--- src/rtl/time_surface_scanner.sv ---
// Read-side sweep master for the time-surface encoder: issues credit-limited reads, realigns the
// 2-cycle return into a small FIFO and streams (addr, value) beats. Optional macro: TSS_THRESHOLD_EN.
module time_surface_scanner #(
    parameter int GRID_SIZE  = 16,
    parameter int ADDR_BITS  = 8,
    parameter int VALUE_BITS = 8,
    parameter int FIFO_DEPTH = 4,
    parameter int THRESH     = 16
) (
    input  logic                          clk,
    input  logic                          rst,
    input  logic                          start,
    output logic                          busy,
    output logic                          done,
    output logic                          read_enable,
    output logic [ADDR_BITS-1:0]          read_addr,
    input  logic [VALUE_BITS-1:0]         read_value,
    output logic                          feat_valid,
    input  logic                          feat_ready,
    output logic [ADDR_BITS-1:0]          feat_addr,
    output logic [VALUE_BITS-1:0]         feat_value,
    output logic                          feat_last,
    output logic [ADDR_BITS+VALUE_BITS-1:0] frame_sum,
    output logic [ADDR_BITS:0]            active_count
);
    localparam int NCELLS = GRID_SIZE * GRID_SIZE;
    localparam int PTR_W  = $clog2(FIFO_DEPTH);
    localparam int CNT_W  = $clog2(FIFO_DEPTH + 1);
    localparam int OCC_W  = CNT_W + 2;
    localparam int SUM_W  = ADDR_BITS + VALUE_BITS;
    localparam logic [ADDR_BITS-1:0] LAST_ADDR = ADDR_BITS'(NCELLS - 1);

    if (FIFO_DEPTH < 4 || (FIFO_DEPTH & (FIFO_DEPTH - 1)) != 0 ||
        THRESH < 0 || THRESH >= (1 << VALUE_BITS)) begin : g_bad_params
        $error("time_surface_scanner: illegal FIFO_DEPTH or THRESH");
    end

    typedef enum logic [1:0] {IDLE, SCAN, DRAIN, DONE} state_t;

    state_t                  state_q;
    logic                    busy_q, done_q, re_q;
    logic [ADDR_BITS-1:0]    addr_q;
    logic [SUM_W-1:0]        sum_q;
    logic [ADDR_BITS:0]      count_q;
    logic                    s1_vld_q, s2_vld_q;
    logic [ADDR_BITS-1:0]    s1_addr_q, s2_addr_q;
    logic [ADDR_BITS-1:0]    mem_addr_q [FIFO_DEPTH];
    logic [VALUE_BITS-1:0]   mem_val_q  [FIFO_DEPTH];
    logic [PTR_W-1:0]        wr_ptr_q, rd_ptr_q;
    logic [CNT_W-1:0]        fifo_cnt_q, fifo_cnt_d;
    logic                    push, pop, can_issue, drained, beat_active;
    logic [OCC_W-1:0]        occupancy;
    logic [VALUE_BITS-1:0]   push_val;

    assign push       = s2_vld_q;
    assign feat_valid = (fifo_cnt_q != '0);
    assign pop        = feat_valid & feat_ready;
    assign feat_addr  = mem_addr_q[rd_ptr_q];
    assign feat_value = mem_val_q[rd_ptr_q];
    assign feat_last  = feat_valid && (feat_addr == LAST_ADDR);

`ifdef TSS_THRESHOLD_EN
    assign push_val    = (read_value >= VALUE_BITS'(THRESH)) ? read_value : '0;
    assign beat_active = (feat_value >= VALUE_BITS'(THRESH));
`else
    assign push_val    = read_value;
    assign beat_active = (feat_value != '0);
`endif

    // Every read in the pipe already owns a FIFO slot; a pop this cycle frees one in time for the next issue.
    assign occupancy = OCC_W'(fifo_cnt_q) + OCC_W'(re_q) + OCC_W'(s1_vld_q) + OCC_W'(s2_vld_q)
                     - OCC_W'(pop);
    assign can_issue = (occupancy < OCC_W'(FIFO_DEPTH));
    assign drained   = (fifo_cnt_q == '0) && !re_q && !s1_vld_q && !s2_vld_q;

    always_comb begin
        fifo_cnt_d = fifo_cnt_q;
        if (push && !pop)
            fifo_cnt_d = fifo_cnt_q + CNT_W'(1);
        else if (!push && pop)
            fifo_cnt_d = fifo_cnt_q - CNT_W'(1);
    end

    always_ff @(posedge clk or posedge rst) begin
        if (rst) begin
            state_q <= IDLE;
            busy_q  <= 1'b0;
            done_q  <= 1'b0;
            re_q    <= 1'b0;
            addr_q  <= '0;
            sum_q   <= '0;
            count_q <= '0;
        end else begin
            done_q <= 1'b0;
            re_q   <= 1'b0;
            if (pop)
                sum_q <= sum_q + SUM_W'(feat_value);
            if (pop && beat_active)
                count_q <= count_q + {{ADDR_BITS{1'b0}}, 1'b1};
            case (state_q)
                IDLE: begin
                    if (start) begin
                        state_q <= SCAN;
                        busy_q  <= 1'b1;
                        re_q    <= 1'b1;
                        addr_q  <= '0;
                        sum_q   <= '0;
                        count_q <= '0;
                    end
                end
                SCAN: begin
                    if (addr_q == LAST_ADDR) begin
                        state_q <= DRAIN;
                    end else if (can_issue) begin
                        re_q   <= 1'b1;
                        addr_q <= addr_q + ADDR_BITS'(1);
                    end
                end
                DRAIN: begin
                    if (drained) begin
                        state_q <= DONE;
                        busy_q  <= 1'b0;
                        done_q  <= 1'b1;
                    end
                end
                default: state_q <= IDLE;
            endcase
        end
    end

    // Two-stage tag pipe lines the issued address up with the encoder's late read_value.
    always_ff @(posedge clk or posedge rst) begin
        if (rst) begin
            s1_vld_q   <= 1'b0;
            s2_vld_q   <= 1'b0;
            s1_addr_q  <= '0;
            s2_addr_q  <= '0;
            wr_ptr_q   <= '0;
            rd_ptr_q   <= '0;
            fifo_cnt_q <= '0;
            for (int i = 0; i < FIFO_DEPTH; i++) begin
                mem_addr_q[i] <= '0;
                mem_val_q[i]  <= '0;
            end
        end else begin
            s1_vld_q   <= re_q;
            s1_addr_q  <= addr_q;
            s2_vld_q   <= s1_vld_q;
            s2_addr_q  <= s1_addr_q;
            fifo_cnt_q <= fifo_cnt_d;
            if (push) begin
                mem_addr_q[wr_ptr_q] <= s2_addr_q;
                mem_val_q[wr_ptr_q]  <= push_val;
                wr_ptr_q             <= wr_ptr_q + PTR_W'(1);
            end
            if (pop)
                rd_ptr_q <= rd_ptr_q + PTR_W'(1);
        end
    end

    assign busy         = busy_q;
    assign done         = done_q;
    assign read_enable  = re_q;
    assign read_addr    = addr_q;
    assign frame_sum    = sum_q;
    assign active_count = count_q;

endmodule
--- config.mk ---
export PLATFORM = asap7
export DESIGN_NAME = time_surface_scanner
export DESIGN_NICKNAME = d
export VERILOG_FILES = /design/src/rtl/time_surface_scanner.sv
export SDC_FILE = /design/constraint.sdc
export NUM_CORES = 1
export LEC_CHECK = 0
export BUFFER_PORTS_ARGS = -buffer_cell BUFx2_ASAP7_75t_R
export CAP_MARGIN = 0
export CELL_PAD_IN_SITES_DETAIL_PLACEMENT = 1
export CELL_PAD_IN_SITES_GLOBAL_PLACEMENT = 2
export CORE_MARGIN = 1
export CORE_UTILIZATION = 42
export CORNER = WC
export DETAILED_ROUTE_END_ITERATION = 10
export PLACE_DENSITY = 0.84
export RECOVER_POWER = 25
export REMOVE_ABC_BUFFERS = 1
export SLEW_MARGIN = 15
export SYNTH_ARGS = -nofsm -noshare
export SYNTH_HDL_FRONTEND = slang
export SYNTH_SLANG_ARGS = --single-unit
--- constraint.sdc ---
# times in ps, capacitances in fF
create_clock -name clk -period 865 [get_ports clk]
set_clock_uncertainty 20 [all_clocks]
set_input_delay 173 -clock clk [delete_from_list [all_inputs] [get_ports clk]]
set_output_delay 173 -clock clk [all_outputs]
set_load 5 [all_outputs]
==> Word-level counts from Yosys, hierarchy flattened <==
Index checks and enable logic that the tools add are counted.
{ "op_classes": {"n_bitwise": 3, "add_sub_neg": 11, "muxes": 35, "order_cmp": 4, "n_eq_ne": 9, "n_reduce_logical": 22} }
{ "op_table": {"columns": ["cell", "count"], "rows": [
  ["32-bit bitwise mux", 2],
  ["8-bit two-way mux", 8],
  ["16-bit two-way mux", 3],
  ["8-bit binary-select mux with 2-bit select", 2],
  ["9-bit two-way mux", 3],
  ["16-bit by 8-bit adder with 16-bit output", 1],
  ["8-bit demux with 2-bit select", 1],
  ["8-bit equality test (second input constant)", 2],
  ["8-bit case mux with 2 select lines", 1],
  ["2-bit != test (second input constant)", 5],
  ["9-bit by 1-bit adder with 9-bit output (second input constant)", 1],
  ["8-bit by 1-bit adder with 8-bit output (second input constant)", 1],
  ["1-bit logical AND", 8],
  ["8-bit nonzero test", 1],
  ["1-bit two-way mux", 7],
  ["3-bit greater-or-equal comparator (second input constant)", 2],
  ["2-bit two-way mux", 3],
  ["3-bit two-way mux", 2],
  ["2-bit inverter with 3-bit output", 2],
  ["2-bit case mux with 3 select lines", 1],
  ["3-bit AND reduction", 2],
  ["2-bit nonzero test", 3],
  ["4-bit by 1-bit adder with 5-bit output", 1],
  ["5-bit by 1-bit adder with 5-bit output", 1],
  ["other kinds (16)", 21]
]} }
{ "totals": {"wordCells": 106, "in_bits": 12, "ff_bits": 127} }

==> Longest topological paths before layout <==
Gate-level depths: netlist of the first run.
{ "depth": {"word_depth": 9, "mapped_depth": 16, "mapped_depth_nobuf": 13} }

==> Least setup slack after synthesis of the first run <==
No wires, ideal clock.
{ "synth_path": {"path_kind": "register -> register", "from": "register fifo_cnt_q[1]", "to": "register addr_q[3] (netlist: read_addr[3])", "t_arrival_ps": 820.9, "stages_incl_launch_ff": 15, "path_buffers": 3, "setup_slack_ps": 12.9, "path_cell_list": "DFFASRHQNx1 -> AND2x2 -> NAND2x1 -> AND2x2 -> BUFx2 -> BUFx2 -> XNOR2x2 -> FAx1 -> OR3x1 -> AO221x1 -> AOI21x1 -> OR3x1 -> OAI21x1 -> OA211x2 -> BUFx2"} }
{ "synth_between": {"word_cells_on_any_way": 9, "cone_classes": "4 x add/sub; 1 x order compare; 1 x eq/ne; 1 x bitwise; 2 x reduce/logical"} }
{ "synth_lines": {"columns": ["item", "line", "rtl"], "rows": [
  ["start, declared", "50", "logic [CNT_W-1:0] fifo_cnt_q, fifo_cnt_d;"],
  ["start signal, assigned", "150", "fifo_cnt_q <= fifo_cnt_d;"],
  ["3-bit nonzero test", "56", "assign feat_valid = (fifo_cnt_q != '0);"],
  ["net feat_valid", "18", "output logic feat_valid,"],
  ["1-bit bitwise AND", "57", "assign pop = feat_valid & feat_ready;"],
  ["5-bit by 1-bit subtractor with 5-bit output", "72", "- OCC_W'(pop);"],
  ["5-bit by 3-bit less-than comparator with 1-bit output", "73", "assign can_issue = (occupancy < OCC_W'(FIFO_DEPTH));"],
  ["2-bit != test (no line)", null, null],
  ["4-bit AND reduction (no line)", null, null],
  ["end signal, assigned", "116", "addr_q <= addr_q + ADDR_BITS'(1);"],
  ["end, declared", "42", "logic [ADDR_BITS-1:0] addr_q;"]
]} }
The timed path passes the listed nets, and every way through them passes these cells.
A chain may end at the register's enable or synchronous reset.

==> Final worst setup path of the first run <==
{ "layout_path": {"from": "register rd_ptr_q[1]", "to": "register sum_q[9] (netlist: frame_sum[9])"} }
{ "layout_between": {"elab_chain_len": 8} }
{ "layout_rtl": {"columns": ["item", "line", "rtl"], "rows": [
  ["start, declared", "49", "logic [PTR_W-1:0] wr_ptr_q, rd_ptr_q;"],
  ["start signal, assigned", "157", "rd_ptr_q <= rd_ptr_q + PTR_W'(1);"],
  ["2-bit inverter with 3-bit output (implied by the code) (*)", "59", "assign feat_value = mem_val_q[rd_ptr_q];"],
  ["8-bit binary-select mux with 2-bit select (*)", "59", null],
  ["8-bit two-way mux (implied by the code) (*) (2 in a row)", "59", null],
  ["16-bit by 8-bit adder with 16-bit output (*)", "97", "sum_q <= sum_q + SUM_W'(feat_value);"],
  ["16-bit two-way mux (*)", "96", "if (pop)"],
  ["16-bit two-way mux", "102", "if (start) begin"],
  ["16-bit two-way mux (*)", "100", "case (state_q)"],
  ["end signal, assigned", "97", null],
  ["end, declared", "43", "logic [SUM_W-1:0] sum_q;"]
]} }
Every way passes the cells marked *; elsewhere a longest branch is shown, timed or not. The select of a mux whose other input is x is not followed.

==> results of run 1 <==
==> layout make-up <==
type / instances / area (sq um) / share of cell area [%]
Tie cell: 127 / 5.55 / 4.75
Multi-Input combinational cell: 418 / 45.0 / 38.5
Sequential cell: 127 / 48.1 / 41.2
Clock inverter: 12 / 1.63 / 1.40
Timing Repair Buffer: 80 / 6.15 / 5.26
Tap cell: 112 / 3.27 / 2.79
Clock buffer: 20 / 3.85 / 3.29
Inverter: 75 / 3.34 / 2.86
==> layer usage <==
metal / GRT usage, % / share of wire [%]
M7: 0 / 0
M2: 20.5 / 40
M3: 18.3 / 51
M6: 0 / 0
M4: 2.41 / 6.6
M5: 1.92 / 1.8
==> kinds of logic (layout without fill, tap and decap cells) <==
family / Yosys count / in the layout / synth area share (%)
and+or+nand+nor: 210 / 210 / 19.2
AOI/OAI and AO/OA: 179 / 179 / 20.9
DFF: 127 / 127 / 47.9
buffers and inverters: 116 / 187 / 7.24
xor gates and xnor gates: 23 / 23 / 3.70
adders and majority gates: 6 / 6 / 0.929
other: 1 / 127 / 0.0435
==> worst max-delay path: stages (launching register included) <==
cell         delay [ps]
DFFASRHQNx1         129
BUFx6f               71
NAND2x1              29
OA211x2              45
OR2x2                40
FAx1                 52
AND2x2               50
AO221x1              53
AO32x1               63
AO222x2              73
NAND2x2              28
AND3x2               54
XNOR2x1              38
AND2x4               33
==> power by group through the flow <==
stage          sequential (W)  clock [W]  combinational (W)
2_1_floorplan        0.000276          0           0.000428
3_3_place_gp         0.000274          0           0.000518
3_5_place_dp         0.000275          0           0.000525
4_1_cts              0.000273   0.000143           0.000527
5_1_grt              0.000278   0.000148           0.000549
6_report             0.000273   0.000142           0.000525
==> cell usage after synthesis, drive strengths merged, types with 5 or more instances <==
| cell type | count | share of area [%] |
|---|---|---|
| DFFASRHQN | 127 | 48 |
| INV | 75 | 3.3 |
| NAND2 | 62 | 5.6 |
| OA21 | 59 | 6.0 |
| AND2 | 53 | 4.8 |
| BUF | 41 | 3.9 |
| AOI21 | 37 | 4.3 |
| AND3 | 33 | 2.9 |
| OR2 | 23 | 2.0 |
| OA211 | 22 | 2.6 |
| XNOR2 | 21 | 3.4 |
| AO21 | 19 | 1.7 |
| OAI21 | 17 | 2.0 |
| OR3 | 14 | 1.2 |
| NOR2 | 8 | 0.70 |
| AOI211 | 6 | 1.0 |
| AND4 | 5 | 0.52 |
| AO211 | 5 | 1.2 |
| OR4 | 5 | 0.51 |
==> flip-flops by register name (all words and copies together) (netlist names), 3 cells and up <==
name and flops:
mem_addr_q 32, mem_val_q 32, frame_sum 16, active_count 9
read_addr 8, s1_addr_q 8, s2_addr_q 8, fifo_cnt_q 3
==> through the flow <==
step | hold slack [ps] | utilization [%] | power [W] | cells
global placement | 47.7 | 47.8 | 0.000792 | 938
finish | 47.7 | 50.2 | 0.000939 | 971
floorplan | 47.2 | - | 0.000704 | 747
detailed placement | 48.2 | 47.8 | 0.000800 | 938
global route | 49.7 | 50.2 | 0.000975 | 971
CTS | 47.9 | 50.1 | 0.000943 | 970
==> worst max path at each step <==
stage / from / to / slack, ps / depth (start not counted)
final: rd_ptr_q[1]$_DFFE_PP0P_ / frame_sum[9]$_DFF_PP0_ / 43 / 13
after CTS: rd_ptr_q[1]$_DFFE_PP0P_ / feat_last / 19 / 8
after detailed placement: rd_ptr_q[1]$_DFFE_PP0P_ / frame_sum[9]$_DFF_PP0_ / 73 / 13
after global placement: rd_ptr_q[1]$_DFFE_PP0P_ / frame_sum[9]$_DFF_PP0_ / 89 / 13
after global routing: rd_ptr_q[1]$_DFFE_PP0P_ / feat_last / 23 / 7
after floorplan: rd_ptr_q[1]$_DFFE_PP0P_ / frame_sum[9]$_DFF_PP0_ / -132 / 12
==> flow_metrics.py, run 1 <==
metrics = {
    "power_and_ir_drop": {
        "power_frac_clock_pct": 15.1,
        "power_leakage_nw": 1090,
        "vdd.ir_drop.worst_mv": 3.21,
        "power-per-cell-area_nw_per_um2": 8040,
        "total_switching_power_w": 0.000397,
        "sw_frac_of_total_pct": 42.2,
        "power.sequential.fraction_pct": 29.0,
        "pwr-share-comb_pct": 55.9,
        "cellInternalPower_w": 0.000542,
    },
    "finish": {
        "flow.area_growth_from_synthesis_pct": 16.4,
        "final_nets": 860,
        "fin_area_sq_um": 117,
        "layout-drive-gt1-share_pct": 36.9,
        "num-fill-cells": 1490,
        "n_antenna_cell": 0,
        "most_used_cells_in_the_layout_excluding_fill_and_tap_cells": "DFFASRHQNx1, TIEHIx1, BUFx2",
    },
    "sta": {
        "max_clock_freq_mhz": 1220,
        "slew_violations": 51,
        "tns_ps": 0,
        "final.period_utilization_pct": 95.0,
        "fin_crit_ps": 822,
        "setup_violations": 0,
        "worstMarginPinSlew_ps": 685,
        "postLayoutSetupSlackWorst_ps": 43.3,
        "slew_headroom_pct": -114,
        "grt_setup_unrepaired": "no",
        "hold_viol_final": 0,
    },
    "synthesis": {
        "ys_seq_area_share_pct": 47.9,
        "postSynth.asyncResetShare_pct": 100,
        "synth-main-ff-cell": "DFFASRHQNx1",
        "syn_inst": 662,
        "yosysWarningCount": 1,
        "post_synth.cell_area_avg_sq_um": 0.152,
        "ys_types": 46,
        "cell_area_after_technology_mapping_sq_um": 100,
        "ys_seq_elements": 127,
    },
    "clock_tree": {
        "cts_max_path_buffers": 2,
        "cts.repair.resized": 0,
        "cts.reportedPaths.clkPinSlew_ps": 23,
        "post-cts-setup-buffer-count": 0,
        "cts.sinks": 127,
        "clock_tree.htree_level_count": 4,
        "clock_tree_from_tritoncts": "done",
        "cts_made_buffers": 17,
        "clock_latency_ps": 124,
        "cts_hold_buffers": 0,
        "root_buffer": "BUFx4",
    },
    "detailed_routing": {
        "route.detailed.drc": 0,
        "wl_m3_um": 1110,
        "drt_iter0_markers": 101,
        "drt-m2-wl_um": 868,
        "detail_route.vias_per_cell": 6.95,
        "drt_pre_antenna_iters": 2,
        "wl_m4_um": 143,
        "route.final.wire_length_um": 2160,
        "final_antenna_net_count": 0,
        "detail_route.wl_per_cell_um": 2.22,
        "dr_total_vias": 6744,
    },
    "global_route": {
        "globalRouteTotalUtil_pct": 8.82,
        "global_route.overflow_total": 0,
        "grt_max_degree": 79,
        "grt_pass1_vias": 6600,
        "grt_first_pass_wirelength_um": 3440,
    },
    "floorplanning": {
        "area_of_the_placeable_core_sq_um": 233,
        "fp-row-count": 56,
        "die-area_sq_um": 305,
        "die_height_um": 17.5,
        "floorplan.initialDensity_pct": 43.2,
        "ios": 66,
        "die_w_um": 17.5,
    },
    "placed_design": {
        "hpwlAfterDp_um": 1570,
        "port-buffer-count": 65,
        "detailedPlace.worstSlack_ps": 73.4,
        "gpl.final_weighted_congestion": 0.571,
        "placed_area_sq_um": 111,
    },
    "setup_path": {
        "worstSetupEndpointType": "register",
        "setup_slack_on_the_worst_flop_to_flop_path_ps": 43,
        "required_time_worst_endpoint_ps": 937,
        "timing.critical_path.arrival_ps": 894,
        "startpoint_of_the_worst_register_to_register_path": "rd_ptr_q[1]$_DFFE_PP0P_",
        "depth_of_the_most_critical_reg_to_reg_path": 13,
        "worst-path-max-fanout": 47,
        "crit_path_class": "reg2reg",
        "setup.worst_path.start_class": "register",
        "regToRegEndpoint": "frame_sum[9]$_DFF_PP0_",
    },
    "worst_hold_path": {
        "holdCritStartpoint": "s1_addr_q[5]$_DFF_PP0_",
        "timing.hold.worst_path_depth": 1,
        "hold-path-endpoint": "s2_addr_q[5]$_DFF_PP0_",
        "timing.hold.worst.class": "reg2reg",
    },
    "run": {
        "drv_cap": 0,
    },
    "status": {
        "status": "complete, but fails checks",
        "failed_checks": "slew limit",
    },
}
Power figures use the tool's default switching activity.
==> run 2: changes to the inputs <==
- MAX_ROUTING_LAYER: unset -> M5
- PLACE_DENSITY: 0.84 -> 0.83
==> run 2 against run 1 <==
The flow now finishes without violations. Cell area fell by 0.12%. Maximum frequency fell by 0.16%. Setup slack got worse by 1.3 ps. Critical endpoint is now feat_last. Highest routed layer unchanged.
==> flow_metrics.py, run 2 (synthesis gave the netlist of run 1 again) <==
metrics = {
    "power_and_ir_drop": {
        "power_leakage_nw": 1080,
        "sw_frac_of_total_pct": 42.5,
        "power_frac_clock_pct": 15.1,
        "power-per-cell-area_nw_per_um2": 8020,
        "totalPowerFinal_w": 0.000936,
        "pwr-share-comb_pct": 55.9,
        "power.sequential.fraction_pct": 29.0,
        "total_switching_power_w": 0.000398,
        "vdd.ir_drop.worst_mv": 3.83,
        "cellInternalPower_w": 0.000537,
    },
    "clock_tree": {
        "post-cts-setup-buffer-count": 0,
        "clock_latency_ps": 125,
        "cts_made_buffers": 17,
        "cts_max_path_buffers": 2,
        "clock_tree_from_tritoncts": "done",
        "cts.sinks": 127,
        "cts.repair.resized": 0,
        "clock_tree.htree_level_count": 4,
        "cts.reportedPaths.clkPinSlew_ps": 24,
        "cts_hold_buffers": 0,
        "root_buffer": "BUFx4",
    },
    "finish": {
        "final_nets": 858,
        "fin_area_sq_um": 117,
        "final-instance-count-excl-fill": 969,
        "most_used_cells_in_the_layout_excluding_fill_and_tap_cells": "DFFASRHQNx1, TIEHIx1, BUFx2",
        "layout-drive-gt1-share_pct": 36.8,
        "flow.area_growth_from_synthesis_pct": 16.3,
        "n_antenna_cell": 0,
    },
    "placed_design": {
        "numPlacedInstances": 935,
        "gpl.final_weighted_congestion": 0.619,
        "hpwlAfterDp_um": 1560,
        "detailedPlace.worstSlack_ps": 62.0,
        "placed_area_sq_um": 111,
        "port-buffer-count": 65,
    },
    "floorplanning": {
        "fp-row-count": 56,
        "ios": 66,
        "die_w_um": 17.5,
        "area_of_the_placeable_core_sq_um": 233,
        "floorplan.initialDensity_pct": 43.2,
        "die-area_sq_um": 305,
        "die_height_um": 17.5,
    },
    "setup_path": {
        "required_time_worst_endpoint_ps": 672,
        "timing.critical_path.arrival_ps": 630,
        "crit_path_class": "reg2out",
        "worst-path-max-fanout": 24,
        "setup.worst_path.start_class": "register",
        "worstSetupEndpointType": "output pin",
    },
    "sta": {
        "slew_violations": 0,
        "final.period_utilization_pct": 95.2,
        "grt_setup_unrepaired": "no",
        "hold_viol_final": 0,
        "postLayoutSetupSlackWorst_ps": 41.9,
        "max_clock_freq_mhz": 1210,
        "setup_violations": 0,
        "hold_ws_ps": 40.7,
        "fin_crit_ps": 823,
        "worstMarginPinSlew_ps": 257,
        "slew_headroom_pct": 19.6,
    },
    "global_route": {
        "grt_first_pass_wirelength_um": 3450,
        "grt_pass1_vias": 6641,
        "globalRouteTotalUtil_pct": 11.6,
        "grt_max_degree": 73,
        "global_route.overflow_total": 0,
    },
    "detailed_routing": {
        "drt_pre_antenna_iters": 3,
        "route.final.wire_length_um": 2140,
        "route.detailed.drc": 0,
        "detail_route.wl_per_cell_um": 2.21,
        "final_antenna_net_count": 0,
        "detail_route.vias_per_cell": 6.81,
        "drt_iter0_markers": 110,
        "dr_total_vias": 6602,
    },
    "status": {
        "status": "completed",
    },
    "worst_hold_path": {
        "timing.hold.worst.class": "reg2reg",
    },
    "run": {
        "drv_cap": 0,
    },
}
==> run 2: per-layer routing <==
layer,global-route usage [%],wire length [um]
M7,-,0
M6,-,0
M5,2.38,61
M4,2.09,117
M3,19.1,1140
M2,19.6,822
==> run 2: stage by stage <==
step | util, % | TNS [ps]
after floorplan | - | -775
after global placement | 47.7 | 0
after CTS | 50.1 | 0
final | 50.2 | 0
after detailed placement | 47.7 | 0
after global routing | 50.2 | 0
==> run 2: worst paths after layout <==
| kind | startpoint | to | slack (ps) | depth (start not counted) |
|---|---|---|---|---|
| worst max register to register | rd_ptr_q[1]$_DFFE_PP0P_ | frame_sum[9]$_DFF_PP0_ | 51 | 13 |
| worst min-delay path | s1_addr_q[5]$_DFF_PP0_ | s2_addr_q[5]$_DFF_PP0_ | 41 | 1 |
| worst max-delay path | rd_ptr_q[1]$_DFFE_PP0P_ | feat_last | 42 | 7 |
| max in group asynchronous | rst | mem_val_q[29]$_DFFE_PP0P_ | 415 | 4 |
| min in group asynchronous | rst | busy$_DFFE_PP0P_ | 79 | 2 |
| worst min register to register | s1_addr_q[5]$_DFF_PP0_ | s2_addr_q[5]$_DFF_PP0_ | 41 | 1 |
==> run 2: final cells by class <==
type                       instances  area (sq um)
clock inverter                    14          2.11
multi-input combinational        418          45.0
timing repair buffer              78          5.80
inverter                          75          3.34
tap                              112          3.27
clock buffer                      18          3.57
tie                              127          5.55
sequential                       127          48.1
fill                            1515           116
==> run 2: power by group through the flow <==
stage	clock, W	combinational (W)	sequential [W]
3_3_place_gp	0	0.000516	0.000273
4_1_cts	0.000143	0.000526	0.000272
6_report	0.000141	0.000523	0.000272
5_1_grt	0.000149	0.000548	0.000277
2_1_floorplan	0	0.000428	0.000276
3_5_place_dp	0	0.000523	0.000275
==> run 2: critical path: stages, from the launching register on <==
cell and delay [ps]:
DFFASRHQNx1 129, BUFx2 94, NAND2x1 44, OA211x2 45, AO21x1 30, AND4x1 52, AND4x1 54, BUFx2 47
==> run 3: changes to the inputs <==
- RECOVER_POWER: 25 -> unset
==> run 3 against run 2 <==
Routed wire length shrank 0.42%. Via count shrank 0.26%. Flip-flop and latch count is the same. Sequential power is essentially flat. Global-route usage is the same. Non-clock buffer count is the same. Die area is the same. Maximum frequency grew 0.18%. Cell area grew 0.46%. Hold slack gained 0.12 ps. Clock power is essentially flat. Critical endpoint unchanged.
==> flow_metrics.py, run 3 (synthesis gave the netlist of run 1 again) <==
metrics = {
    "floorplanning": {
        "die_w_um": 17.5,
        "floorplan.initialDensity_pct": 43.2,
        "die-area_sq_um": 305,
        "die_height_um": 17.5,
        "fp-row-count": 56,
        "area_of_the_placeable_core_sq_um": 233,
        "ios": 66,
    },
    "sta": {
        "max_clock_freq_mhz": 1220,
        "setup_violations": 0,
        "final.period_utilization_pct": 95.0,
        "hold_ws_ps": 40.8,
        "slew_violations": 0,
        "worstMarginPinSlew_ps": 254,
        "fin_crit_ps": 822,
        "slew_headroom_pct": 20.6,
        "grt_setup_unrepaired": "no",
        "tns_ps": 0,
        "hold_viol_final": 0,
    },
    "clock_tree": {
        "clock_tree_from_tritoncts": "done",
        "clock_tree.htree_level_count": 4,
        "root_buffer": "BUFx4",
        "clock_latency_ps": 125,
        "cts_made_buffers": 17,
        "post-cts-setup-buffer-count": 0,
        "cts.repair.resized": 0,
        "cts_hold_buffers": 0,
        "cts.reportedPaths.clkPinSlew_ps": 23,
        "cts.sinks": 127,
        "cts_max_path_buffers": 2,
    },
    "placed_design": {
        "hpwlAfterDp_um": 1560,
        "port-buffer-count": 65,
        "numPlacedInstances": 935,
        "gpl.final_weighted_congestion": 0.619,
    },
    "setup_path": {
        "worstSetupEndpointType": "output pin",
        "worst-path-max-fanout": 24,
        "required_time_worst_endpoint_ps": 672,
        "setup.worst_path.start_class": "register",
        "timing.critical_path.arrival_ps": 629,
        "crit_path_class": "reg2out",
    },
    "global_route": {
        "globalRouteTotalUtil_pct": 11.6,
        "global_route.overflow_total": 0,
        "grt_first_pass_wirelength_um": 3450,
        "grt_max_degree": 73,
        "grt_pass1_vias": 6641,
    },
    "finish": {
        "layout-drive-gt1-share_pct": 36.9,
        "final-instance-count-excl-fill": 969,
        "n_antenna_cell": 0,
        "flow.area_growth_from_synthesis_pct": 16.8,
        "final_nets": 858,
        "num-fill-cells": 1509,
        "most_used_cells_in_the_layout_excluding_fill_and_tap_cells": "DFFASRHQNx1, TIEHIx1, BUFx2",
    },
    "detailed_routing": {
        "drt-m2-wl_um": 815,
        "drt_pre_antenna_iters": 4,
        "dr_total_vias": 6585,
        "route.detailed.drc": 0,
        "detail_route.wl_per_cell_um": 2.20,
        "drt_iter0_markers": 96,
        "wl_m4_um": 117,
        "wl_m3_um": 1140,
        "final_antenna_net_count": 0,
        "detail_route.vias_per_cell": 6.80,
        "route.final.wire_length_um": 2130,
    },
    "power_and_ir_drop": {
        "vdd.ir_drop.worst_mv": 3.83,
        "power_leakage_nw": 1090,
        "totalPowerFinal_w": 0.000936,
        "power-per-cell-area_nw_per_um2": 7980,
    },
    "worst_hold_path": {
        "timing.hold.worst.class": "reg2reg",
    },
    "run": {
        "drv_cap": 0,
    },
    "status": {
        "status": "completed",
    },
}
run 3: path summary, 6_finish.rpt:
path                                          from                        end  slack (ps)  cells past startpoint
setup / recovery           rd_ptr_q[1]$_DFFE_PP0P_                  feat_last          43                      7
hold / removal              s1_addr_q[5]$_DFF_PP0_     s2_addr_q[5]$_DFF_PP0_          41                      1
setup reg to reg           rd_ptr_q[1]$_DFFE_PP0P_     frame_sum[9]$_DFF_PP0_          52                     13
hold reg to reg             s1_addr_q[5]$_DFF_PP0_     s2_addr_q[5]$_DFF_PP0_          41                      1
max in group asynchronous                      rst  mem_val_q[29]$_DFFE_PP0P_         586                      4
min in group asynchronous                      rst           busy$_DFFE_PP0P_          42                      2
run 3: power breakdown:
part | switching, W | internal (W) | leakage, nW
combinational | 0.000281 | 0.000242 | 691
clock | 0.0000649 | 0.0000759 | 99.6
sequential | 0.0000517 | 0.000220 | 304
run 3: layout make-up:
cell class,count,area [sq um],share of cell area (%)
clock buffer,18,3.57,3.04
clock inverter,14,2.11,1.80
inverter,75,3.38,2.88
multi-input combinational,418,45.0,38.3
sequential,127,48.1,41.0
tap,112,3.27,2.78
tie,127,5.55,4.74
timing repair buffer,78,6.30,5.37
run 3: worst max-delay path: stages (launching register included):
cell	delay [ps]
DFFASRHQNx1	129
BUFx2	94
NAND2x1	43
OA211x2	45
AO21x1	30
AND4x1	52
AND4x1	54
BUFx2	47
run 3: layer usage:
layer / part of all wire [%] / vias up / global-route usage [%]
M5: 2.8 / 0 / 2.38
M2: 38 / 3844 / 19.6
M3: 53 / 260 / 19.1
M6: 0 / 0 / -
M1: - / 2435 / -
M4: 5.5 / 46 / 2.09
M7: 0 / - / -
run 3: per-stage QoR:
step | cell area, sq um | utilization (%) | worst slack, ps
5_1_grt | 117 | 50.4 | 18.8
4_1_cts | 117 | 50.1 | 41.3
3_5_place_dp | 111 | 47.7 | 62.0
3_3_place_gp | 111 | 47.7 | 72.1
6_report | 117 | 50.4 | 43.4
2_1_floorplan | 102 | - | -132
